`config.mk`:
```
export PLATFORM = ihp-sg13g2
export DESIGN_NAME = blitz_pixel_sink
export DESIGN_NICKNAME = d
export VERILOG_FILES = /design/src/rtl/blitz_pixel_sink.sv
export SDC_FILE = /design/constraint.sdc
export NUM_CORES = 1
export LEC_CHECK = 0
export ABC_AREA = 1
export BUFFER_PORTS_ARGS = -buffer_cell sg13g2_buf_2
export CAP_MARGIN = 5
export CORE_ASPECT_RATIO = 1.2
export CORE_UTILIZATION = 60
export DETAILED_ROUTE_END_ITERATION = 7
export PLACE_DENSITY = 0.77
export SYNTH_ARGS = -nofsm -noshare
export SYNTH_HDL_FRONTEND = slang
export SYNTH_SLANG_ARGS = --single-unit
```
`constraint.sdc`:
```
create_clock -name clk -period 1.76 [get_ports clk]
set_input_delay 0 -clock clk [delete_from_list [all_inputs] [get_ports clk]]
set_output_delay 0 -clock clk [all_outputs]
set_load 0.03 [all_outputs]
```
`src/rtl/blitz_pixel_sink.sv`:
```
// Pixel-plot sink: clips drawer plots, queues them and drives the framebuffer write port; also sweeps full-screen clears.
// Optional macro BLITZ_PIXEL_SINK_TRANSPARENT_KEY_EN drops incoming pixels whose colour equals KEY_COLOUR.
module blitz_pixel_sink #(
  parameter int         FIFO_DEPTH = 16,
  parameter int         SCREEN_W   = 320,
  parameter int         SCREEN_H   = 240,
  parameter logic [2:0] KEY_COLOUR = 3'b111
) (
  input  logic                          clk,
  input  logic                          resetn,
  input  logic [8:0]                    x_in,
  input  logic [7:0]                    y_in,
  input  logic [2:0]                    colour_in,
  input  logic                          writeEn,
  input  logic                          clear_req,
  input  logic [2:0]                    clear_colour,
  input  logic                          fb_ready,
  output logic [8:0]                    fb_x,
  output logic [7:0]                    fb_y,
  output logic [2:0]                    fb_colour,
  output logic                          fb_we,
  output logic                          busy,
  output logic                          clear_done,
  output logic                          overflow,
  output logic [$clog2(FIFO_DEPTH):0]   fifo_count
);
  localparam int AW = $clog2(FIFO_DEPTH);
  localparam int CW = AW + 1;
  localparam logic [8:0] X_LIM  = 9'(SCREEN_W);
  localparam logic [7:0] Y_LIM  = 8'(SCREEN_H);
  localparam logic [8:0] X_LAST = 9'(SCREEN_W - 1);
  localparam logic [7:0] Y_LAST = 8'(SCREEN_H - 1);

  // fb_we/fb_ready: a write is presented while fb_we=1 and completes on a rising edge
  // where fb_ready=1; until then fb_x/fb_y/fb_colour hold and fb_we is never withdrawn.
  typedef enum logic {S_IDLE, S_CLEAR} state_t;

  state_t            state_q, state_d;
  logic [19:0]       mem_q [FIFO_DEPTH];
  logic [AW-1:0]     wr_ptr_q, wr_ptr_d, rd_ptr_q, rd_ptr_d;
  logic [CW-1:0]     count_q, count_d;
  logic [8:0]        fb_x_q, fb_x_d;
  logic [7:0]        fb_y_q, fb_y_d;
  logic [2:0]        fb_colour_q, fb_colour_d;
  logic              fb_we_q, fb_we_d;
  logic              clear_done_q, clear_done_d;
  logic              overflow_q, overflow_d;
  logic              clear_pending_q, clear_pending_d;
  logic [2:0]        clear_colour_q, clear_colour_d;
  logic              key_drop, pix_ok, full, push, pop, slot_free;

`ifdef BLITZ_PIXEL_SINK_TRANSPARENT_KEY_EN
  assign key_drop = (colour_in == KEY_COLOUR);
`else
  assign key_drop = (colour_in == KEY_COLOUR) && 1'b0;
`endif

  always_comb begin
    state_d         = state_q;
    wr_ptr_d        = wr_ptr_q;
    rd_ptr_d        = rd_ptr_q;
    count_d         = count_q;
    fb_x_d          = fb_x_q;
    fb_y_d          = fb_y_q;
    fb_colour_d     = fb_colour_q;
    fb_we_d         = fb_we_q;
    clear_done_d    = 1'b0;
    overflow_d      = overflow_q;
    clear_pending_d = clear_pending_q;
    clear_colour_d  = clear_colour_q;
    pop             = 1'b0;

    pix_ok    = writeEn && (x_in < X_LIM) && (y_in < Y_LIM) && !key_drop;
    full      = (count_q == CW'(FIFO_DEPTH));
    push      = pix_ok && !full;
    slot_free = !fb_we_q || fb_ready;

    case (state_q)
      S_IDLE: begin
        if (clear_pending_q && slot_free) begin
          state_d         = S_CLEAR;
          clear_pending_d = 1'b0;
          overflow_d      = 1'b0;
          fb_x_d          = '0;
          fb_y_d          = '0;
          fb_colour_d     = clear_colour_q;
          fb_we_d         = 1'b1;
        end else begin
          if (clear_req) begin
            clear_pending_d = 1'b1;
            clear_colour_d  = clear_colour;
          end
          if (slot_free) begin
            if (count_q != '0) begin
              pop = 1'b1;
              {fb_x_d, fb_y_d, fb_colour_d} = mem_q[rd_ptr_q];
              fb_we_d = 1'b1;
            end else begin
              fb_we_d = 1'b0;
            end
          end
        end
      end
      S_CLEAR: begin
        // The presented coordinate doubles as the sweep position.
        if (fb_we_q && fb_ready) begin
          if (fb_x_q == X_LAST && fb_y_q == Y_LAST) begin
            fb_we_d      = 1'b0;
            clear_done_d = 1'b1;
            state_d      = S_IDLE;
          end else if (fb_x_q == X_LAST) begin
            fb_x_d = '0;
            fb_y_d = fb_y_q + 8'd1;
          end else begin
            fb_x_d = fb_x_q + 9'd1;
          end
        end
      end
      default: state_d = S_IDLE;
    endcase

    if (pix_ok && full) overflow_d = 1'b1;
    if (push) wr_ptr_d = wr_ptr_q + AW'(1);
    if (pop)  rd_ptr_d = rd_ptr_q + AW'(1);
    count_d = count_q + CW'(push) - CW'(pop);
  end

  always_ff @(posedge clk) begin
    if (push) mem_q[wr_ptr_q] <= {x_in, y_in, colour_in};
  end

  always_ff @(posedge clk or negedge resetn) begin
    if (!resetn) begin
      state_q         <= S_IDLE;
      wr_ptr_q        <= '0;
      rd_ptr_q        <= '0;
      count_q         <= '0;
      fb_x_q          <= '0;
      fb_y_q          <= '0;
      fb_colour_q     <= '0;
      fb_we_q         <= 1'b0;
      clear_done_q    <= 1'b0;
      overflow_q      <= 1'b0;
      clear_pending_q <= 1'b0;
      clear_colour_q  <= '0;
    end else begin
      state_q         <= state_d;
      wr_ptr_q        <= wr_ptr_d;
      rd_ptr_q        <= rd_ptr_d;
      count_q         <= count_d;
      fb_x_q          <= fb_x_d;
      fb_y_q          <= fb_y_d;
      fb_colour_q     <= fb_colour_d;
      fb_we_q         <= fb_we_d;
      clear_done_q    <= clear_done_d;
      overflow_q      <= overflow_d;
      clear_pending_q <= clear_pending_d;
      clear_colour_q  <= clear_colour_d;
    end
  end

  assign fb_x       = fb_x_q;
  assign fb_y       = fb_y_q;
  assign fb_colour  = fb_colour_q;
  assign fb_we      = fb_we_q;
  assign clear_done = clear_done_q;
  assign overflow   = overflow_q;
  assign fifo_count = count_q;
  assign busy       = (state_q != S_IDLE) || (count_q != '0) || fb_we_q;
endmodule

```
==> results of run 1 <==
-- cell type report --
cell class | instances | area (µm²)
inverter | 66 | 367
sequential | 361 | 17700
tie | 320 | 2320
fill | 2239 | 13100
clock buffer | 58 | 2430
multi-input combinational | 1360 | 11800
clock inverter | 1 | 5.44
timing repair buffer | 367 | 3270
-- cells in the mapped netlist (all sizes together) (2+ instances only) --
cell type | count | area, µm²
nand2 | 413 | 3010
dfrbpq | 361 | 17700
o21ai | 342 | 3100
nand3 | 200 | 1810
buf | 164 | 1270
nand2b | 155 | 1410
a21oi | 97 | 902
inv | 66 | 367
nor2 | 59 | 446
a22oi | 40 | 434
nor3 | 24 | 254
xnor2 | 8 | 116
nor2b | 6 | 61.7
a21o | 3 | 38.1
a221oi | 2 | 29.0
and2 | 2 | 18.1
mux2 | 2 | 36.3
nand3b | 2 | 25.4
nand4 | 2 | 21.8
xor2 | 2 | 29.0
-- metrics by stage --
stage          util, %  worst slack (ns)  TNS, ns  total power, mW  instances
2_1_floorplan        -             0.374        0             21.8       2271
3_3_place_gp      68.5             0.123        0             24.1       2439
3_5_place_dp      68.5            0.0750        0             24.4       2439
4_1_cts           74.1            0.0150        0             31.3       2522
5_1_grt           74.3           -0.0236  -0.0512             32.8       2533
6_report          74.3            0.0766        0             31.4       2533
-- report_power, final --
group	switching, mW	internal [mW]	total (mW)
sequential	1.30	15.8	17.1
combinational	4.45	3.08	7.54
clock	2.38	4.40	6.78
-- sequential cells by signal (all words and copies together), names as in the netlist --
register         count
wr_ptr_q             4
fb_x                 9
clear_pending_q      1
clear_done           1
overflow             1
fb_we                1
fb_y                 8
state_q              1
fb_colour            3
mem_q              320
fifo_count           5
rd_ptr_q             4
clear_colour_q       3
-- kinds of logic (layout without fill, tap and decap cells) --
logic type      count (synthesis)  after routing  synth area share [%]
simple gates                  864            864                  22.7
compound gates                484            484                  14.5
flops                         361            361                  56.9
buf+inv                       230            492                  5.26
xor+xnor                       10             10                 0.467
mux                             2              2                 0.117
other cells                     1            320                0.0234
-- metal layers --
layer | global-route usage (%) | vias up | wire length (µm)
Metal5 | 0 | - | 71
Metal4 | 0.980 | 15 | 5220
Metal3 | 18.5 | 720 | 27300
Metal2 | 33.0 | 7165 | 35500
Metal1 | - | 7655 | -
-- critical path, cell delays in order --
cell	delay, ns
dlygate4sd3_1	0.36
buf_2	0.09
nor2_1	0.14
nor2b_1	0.08
nor3_1	0.13
nand2_2	0.15
nor2_2	0.18
nand3_1	0.31
buf_8	0.17
buf_2	0.14
o21ai_1	0.11
-- worst paths after layout --
| check | from | to | slack, ns | cells past startpoint |
|---|---|---|---|---|
| max reg2reg | fb_x[0]$_DFFE_PN0P_ | fb_x[1]$_DFFE_PN0P_ | 0.10 | 11 |
| max | x_in[6] | mem_q[0][4]$_DFFE_PP_ | 0.08 | 11 |
| min reg2reg | mem_q[4][6]$_DFFE_PP_ | mem_q[4][6]$_DFFE_PP_ | 0.28 | 2 |
| max in group asynchronous | resetn | rd_ptr_q[1]$_DFFE_PN0P_ | 0.95 | 4 |
| min in group asynchronous | resetn | fb_y[1]$_DFFE_PN0P_ | 0.27 | 2 |
| min | y_in[7] | mem_q[7][10]$_DFFE_PP_ | 0.03 | 3 |
-- timing repair --
action,CTS,global route
hold buffers,24,0
setup buffers,0,11
resized for setup,0,5
setup endpoints to repair,0,134
endpoints found under the hold margin,47,0
==> qor.txt, run 1 <==
status: complete, no violations
final hold violation count: 0
Diodes inserted: 0
largest net degree at the start of global routing: 9
Vias: 15600
Die X: 243 µm
clk slew on worst S/H paths: 0.03 ns
vias per cell: 6.14
drt wl/cell: 26.9 µm
critical path arrival: 1.87 ns
HPWL after DPL: 51100 µm
Overflow after GRT: 0
Worst Tran Pin Value: 0.301 ns
Synth Instances: 1952
clk_skew: 0.00951 ns
fin. max-slew vios: 0
CTS tree: done
area of the die: 0.0690 mm²
pwr dens: 831 mW/mm²
#FFs+latches synth: 361
DRT iter0 DRCs: 1170
worst hold path type: in2reg
Synth cell types: 32
final setup vio count: 0
Tcrit/Tclk final: 95.6%
antenna violation net count after detailed routing: 0
initial core utilization: 61.0%
peak supply drop: 0.0280 V
Area growth, synth to finish: 21.8%
Inserted Clock Buffers: 55
I/O Buffers: 56
most common cell after layout, fill and taps aside: nand2_1
initial antenna violation count: 0
synthesized cell area: 0.0311 mm²
Core Area: 0.0509 mm²
first-pass GRT wire length: 103000 µm
design area: 0.0378 mm²
post-synthesis sequential area ratio: 56.9%
CP required: 1.94 ns
share of post-route cells with drive strength above 1: 7.94%
most frequent cells in the layout: nand2_1 (409), dfrbpq_1 (361), o21ai_1 (342)
Rows: 65
CP Capture Type: flip-flop
Synth Warn #: 1
max-fanout violation count: 0
min Tclk post-route: 1.68 ns
top-level port count: 57
overall routing resource usage: 12.7%
clock latency on the worst-skew pair: 0.33 ns
routability congestion estimate: 0.496
fin nets: 2559
Placed Area: 0.0349 mm²
maxcap violations: 0
drc violations: 0
H-tree levels: 3
hold slack final: 0.0302 ns
drt pass-1 iters: 5
CP startpoint kind: input port
# clock sinks: 361
WS Path Type: in2reg
f_max: 594 MHz
Avg Cell Area, Syn: 15.9 µm²
Post-synth top flop: dfrbpq_1
Die Y: 284 µm
clock buffer depth: 3
total detailed-routing wirelength: 68100 µm
worst-path maximum fanout: 8
Slew headroom: 88.0%
Lkg Pwr: 1060 nW
Root Driver: buf_8
number of global-route vias before repair: 14800
n_taps: 0
Note: power is estimated with default switching activity, not from simulation.
==> run 2, diff against run 1 <==
==> constraint.sdc (replaced) <==
create_clock -name clk -period 1.9 [get_ports clk]
set_input_delay 0 -clock clk [delete_from_list [all_inputs] [get_ports clk]]
set_output_delay 0 -clock clk [all_outputs]
set_load 0.03 [all_outputs]
==> qor.txt, run 2 (synthesized netlist as in run 1, its figures left out) <==
f_max: 572 MHz
clk slew on worst S/H paths: 0.03 ns
Slew headroom: 85.1%
WHS Path Cells: 3
Overflow after GRT: 0
maxcap violations: 0
Final TNS setup: 0 ns
overall routing resource usage: 12.7%
status: complete, no violations
first-pass GRT wire length: 104000 µm
RR Startpoint: fb_we$_DFFE_PN0P_
Vias: 15300
CP startpoint kind: flip-flop
critical path arrival: 1.94 ns
fin. max-slew vios: 0
Metal3 WL post-DR: 26900 µm
Rows: 65
most common cell after layout, fill and taps aside: nand2_1
CTS tree: done
clock latency on the worst-skew pair: 0.32 ns
HPWL after DPL: 50100 µm
RSZ-0062 raised after global routing: no
CP required: 2.10 ns
fin nets: 2540
top-level port count: 57
vias per cell: 6.08
max reg flops: 320
Die Y: 284 µm
Power Total: 28.9 mW
pwr dens: 767 mW/mm²
drc violations: 0
highest-delay cell along the critical path: dlygate4sd3_1
reg2reg setup slack: 0.15 ns
worst-path maximum fanout: 5
Core Area: 0.0509 mm²
DRT iter0 DRCs: 1138
drt pass-1 iters: 5
clk_skew: 0.00823 ns
Critical Path, Cell by Cell: inv_1, nor2_1, nor2_1, nor2_2, nand2_2, nor2_1, dlygate4sd3_1, a21oi_1, dlygate4sd3_1
most frequent cells in the layout: nand2_1 (409), dfrbpq_1 (361), o21ai_1 (342)
Stages on worst setup path: 9
area of the die: 0.0690 mm²
CP Capture Type: flip-flop
I/O Buffers: 56
final hold violation count: 0
family with the most delay on the worst path: buffers and inverters
number of global-route vias before repair: 15000
WL Metal2: 35400 µm
Diodes inserted: 0
Root Driver: buf_8
initial core utilization: 61.0%
Largest Register: mem_q
Worst Tran Pin Value: 0.374 ns
routed wl Metal4: 4550 µm
Max stage delay on crit path: 0.39 ns
largest net degree at the start of global routing: 9
peak supply drop: 0.0117 V
Area growth, synth to finish: 21.3%
Inserted Clock Buffers: 55
WS Path Type: reg2reg
routability congestion estimate: 0.459
Tcrit/Tclk final: 92.0%
n_taps: 0
# clock sinks: 361
H-tree levels: 3
worst hold path type: in2reg
final setup vio count: 0
CP startpoint: fb_we$_DFFE_PN0P_
share of post-route cells with drive strength above 1: 7.12%
FF-to-FF End: clear_colour_q[2]$_DFFE_PN0P_
Worst path most repeated cell: nor2_1
total detailed-routing wirelength: 66900 µm
crit path buf inv count: 3
Lkg Pwr: 1080 nW
initial antenna violation count: 0
Die X: 243 µm
min Tclk post-route: 1.75 ns
clock buffer depth: 3
drt wl/cell: 26.6 µm
max-fanout violation count: 0
antenna violation net count after detailed routing: 0
Reg2Reg Depth: 9
Critical Path End: clear_colour_q[2]$_DFFE_PN0P_
[run 2: cell types whose count changed in the layout (fill, tap and decap cells not counted), sizes merged]
cell	before	now
buf	401	377
dlygate4sd3	24	29
[run 2: metal layers]
| layer | share of wire [%] | GRT usage [%] |
|---|---|---|
| Metal2 | 53 | 33.4 |
| Metal5 | 0.046 | 0 |
| Metal4 | 6.8 | 0.375 |
| Metal3 | 40 | 18.5 |
[run 2: what timing repair did]
action	4_1_cts	5_1_grt
setup endpoints to repair	0	26
hold buffers	29	0
setup buffers	0	5
hold endpoints to repair	59	0
gates resized for setup	0	1
[run 2: power breakdown]
group | internal, mW | total [mW] | switching (mW)
combinational | 2.75 | 6.77 | 4.02
clock | 4.08 | 6.26 | 2.18
sequential | 14.7 | 15.9 | 1.22
[run 2: area by class of cell]
type                       instances  area (µm²)
timing repair buffer             348        3140
sequential                       361       17700
inverter                          66         367
tie                              320        2320
fill                            2213       13200
clock buffer                      58        2430
multi-input combinational       1360       11800
clock inverter                     1        5.44
[run 2: how the worst min path moves through the flow]
stage | startpoint | end | slack, ns
final | x_in[8] | mem_q[6][19]$_DFFE_PP_ | 0.04
after global routing | x_in[8] | mem_q[6][19]$_DFFE_PP_ | 0.02
after CTS | x_in[8] | mem_q[6][19]$_DFFE_PP_ | 0.01
after detailed placement | clear_colour[2] | clear_colour_q[2]$_DFFE_PN0P_ | 0.18
after global placement | clear_colour[2] | clear_colour_q[2]$_DFFE_PN0P_ | 0.18
after floorplan | resetn | clear_colour_q[0]$_DFFE_PN0P_ | 0.1
[run 2: worst min-delay path, delay by kind of cell]
kind / cells / cell delay [ns]
buffers and inverters: 2 / 0.22
AO/OA/AOI/OAI: 1 / 0.10
[run 2: metrics by stage]
stage	utilization [%]	instance area [µm²]	hold WS, ns	std cells	worst slack, ns
5_1_grt	74.0	37700	0.0202	2514	0.0137
6_report	74.0	37700	0.0401	2514	0.153
3_5_place_dp	68.2	34700	0.182	2421	0.115
4_1_cts	73.9	37700	0.0134	2509	0.0407
2_1_floorplan	-	33400	0.0970	2271	0.514
3_3_place_gp	68.2	34700	0.184	2421	0.152
==> run 3, diff against run 2 <==
==> constraint.sdc (replaced) <==
create_clock -name clk -period 1.9 [get_ports clk]
set_input_delay 0.38 -clock clk [delete_from_list [all_inputs] [get_ports clk]]
set_output_delay 0.38 -clock clk [all_outputs]
set_load 0.03 [all_outputs]
==> qor.txt, run 3 (synthesized netlist as in run 1, its figures left out) <==
status: complete, no violations
max reg flops: 320
CTS tree: done
number of global-route vias before repair: 14700
final core utilization: 73.6%
initial core utilization: 61.0%
critical path arrival: 1.97 ns
overall routing resource usage: 12.7%
Storage cell area: 0.0177 mm²
Placed Area: 0.0350 mm²
Critical Path, Cell by Cell: nand2_1, inv_1, buf_1, buf_1, a22oi_1, nand3_1, a21oi_1, nor3_1, nor2_1, nor2_1
Die X: 243 µm
area of the die: 0.0690 mm²
fin. max-slew vios: 0
HPWL after DPL: 50700 µm
Overflow after GRT: 0
final hold violation count: 0
design area: 0.0375 mm²
WL Metal2: 36000 µm
fin nets: 2524
largest net degree at the start of global routing: 9
CP startpoint kind: flip-flop
Slew headroom: 86.5%
Sw Share: 25.8%
antenna violation net count after detailed routing: 0
Tcrit/Tclk final: 93.8%
worst hold path type: in2reg
# clock sinks: 361
Inserted Clock Buffers: 55
most common cell after layout, fill and taps aside: nand2_1
clk_skew: 0.0120 ns
fill count: 2313
Clock Power Share: 21.6%
Die Y: 284 µm
Gate power share: 23.6%
max-fanout violation count: 0
CP required: 2.09 ns
peak supply drop: 0.0292 V
drt pass-1 iters: 5
Metal3 WL post-DR: 27300 µm
total detailed-routing wirelength: 67100 µm
Root Driver: buf_8
Core Area: 0.0509 mm²
routed wl Metal4: 3760 µm
Lkg Pwr: 1060 nW
DRT iter0 DRCs: 1161
clk slew on worst S/H paths: 0.03 ns
routability congestion estimate: 0.464
I/O Buffers: 56
Final TNS setup: 0 ns
sequential cell fraction of total power: 54.8%
hold slack final: 0.251 ns
multi-input logic area: 0.0118 mm²
highest-delay cell along the critical path: dfrbpq_1
switching power: 7.49 mW
initial antenna violation count: 0
final non-filler cell total: 2498
RSZ-0062 raised after global routing: no
Internal Power: 21.5 mW
top-level port count: 57
Largest Register: mem_q
share of post-route cells with drive strength above 1: 8.65%
WS Path Type: reg2reg
final setup vio count: 0
pwr dens: 774 mW/mm²
placed cells: 2439
Worst Tran Pin Value: 0.338 ns
f_max: 561 MHz
drc violations: 0
Vias: 15100
Max stage delay on crit path: 0.29 ns
maxcap violations: 0
worst-path maximum fanout: 8
first-pass GRT wire length: 103000 µm
clock buffer depth: 3
drt wl/cell: 26.9 µm
cts hold-fix bufs: 0
vias per cell: 6.05
min Tclk post-route: 1.78 ns
CP Capture Type: flip-flop
Area growth, synth to finish: 20.6%
Rows: 65
Diodes inserted: 0
n_taps: 0
clock latency on the worst-skew pair: 0.33 ns
H-tree levels: 3
most frequent cells in the layout: nand2_1 (410), dfrbpq_1 (361), o21ai_1 (342)
run 3: changes by cell type in the layout (fill, tap and decap cells not counted):
| cell | before | now |
|---|---|---|
| dlygate4sd3_1 | 29 | 0 |
| buf_2 | 79 | 105 |
| buf_1 | 220 | 196 |
| buf_4 | 13 | 22 |
| buf_8 | 16 | 18 |
| inv_1 | 65 | 64 |
| inv_2 | 1 | 2 |
| nand2_1 | 409 | 410 |
| nand2_2 | 4 | 3 |
run 3: per-layer routing:
metal | share of wire (%) | track usage (%) | up-vias
Metal2 | 54 | 33.1 | 6971
Metal3 | 41 | 18.7 | 551
Metal4 | 5.6 | 0.343 | 2
Metal5 | 0.031 | 0 | -
Metal1 | - | - | 7589
run 3: repair_timing:
action | 4_1_cts | 5_1_grt
setup buffers | 0 | 0
resized for setup | 0 | 3
endpoints found under the setup margin | 0 | 1
run 3: final cells by class:
cell class / instances / area share, %
repair buffers: 332 / 7.76
tie cells: 320 / 6.20
multi-input cells: 1360 / 31.4
clock inverters: 1 / 0.0145
clock buffers: 58 / 6.50
flip-flops and latches: 361 / 47.2
inverters: 66 / 0.983
run 3: final timing paths:
kind                       slack, ns               startpoint  depth (start not counted)                       endpoint
setup / recovery                0.12  rd_ptr_q[1]$_DFFE_PN0P_                         10            fb_x[1]$_DFFE_PN0P_
hold / removal                  0.25          clear_colour[2]                          3  clear_colour_q[2]$_DFFE_PN0P_
setup reg to reg                0.12  rd_ptr_q[1]$_DFFE_PN0P_                         10            fb_x[1]$_DFFE_PN0P_
hold reg to reg                 0.29   mem_q[8][13]$_DFFE_PP_                          2         mem_q[8][13]$_DFFE_PP_
max in group asynchronous       1.10                   resetn                          3            fb_x[1]$_DFFE_PN0P_
min in group asynchronous       0.30                   resetn                          1              state_q$_DFF_PN0_
run 3: worst max-delay path: cells and delay by family, from the launching register on:
kind,cells,cell delay (ns)
and+or+nand+nor,5,0.50
AOI/OAI and AO/OA,2,0.20
DFF,1,0.29
buffers and inverters,3,0.67
run 3: metrics by stage:
stage | total power [mW] | setup slack, ns
finish | 29.0 | 0.117
global route | 30.3 | 0.000330
CTS | 28.9 | 0.118
detailed placement | 22.6 | 0.00600
global placement | 22.3 | 0.0792
floorplan | 20.2 | 0.514
run 3: power by group through the flow:
stage	Combinational, mW	Clock (mW)	Sequential (mW)
CTS	6.75	6.29	15.9
detailed placement	6.67	0	15.9
finish	6.86	6.27	15.9
global placement	6.43	0	15.8
global route	7.60	6.56	16.1
floorplan	4.48	0	15.7
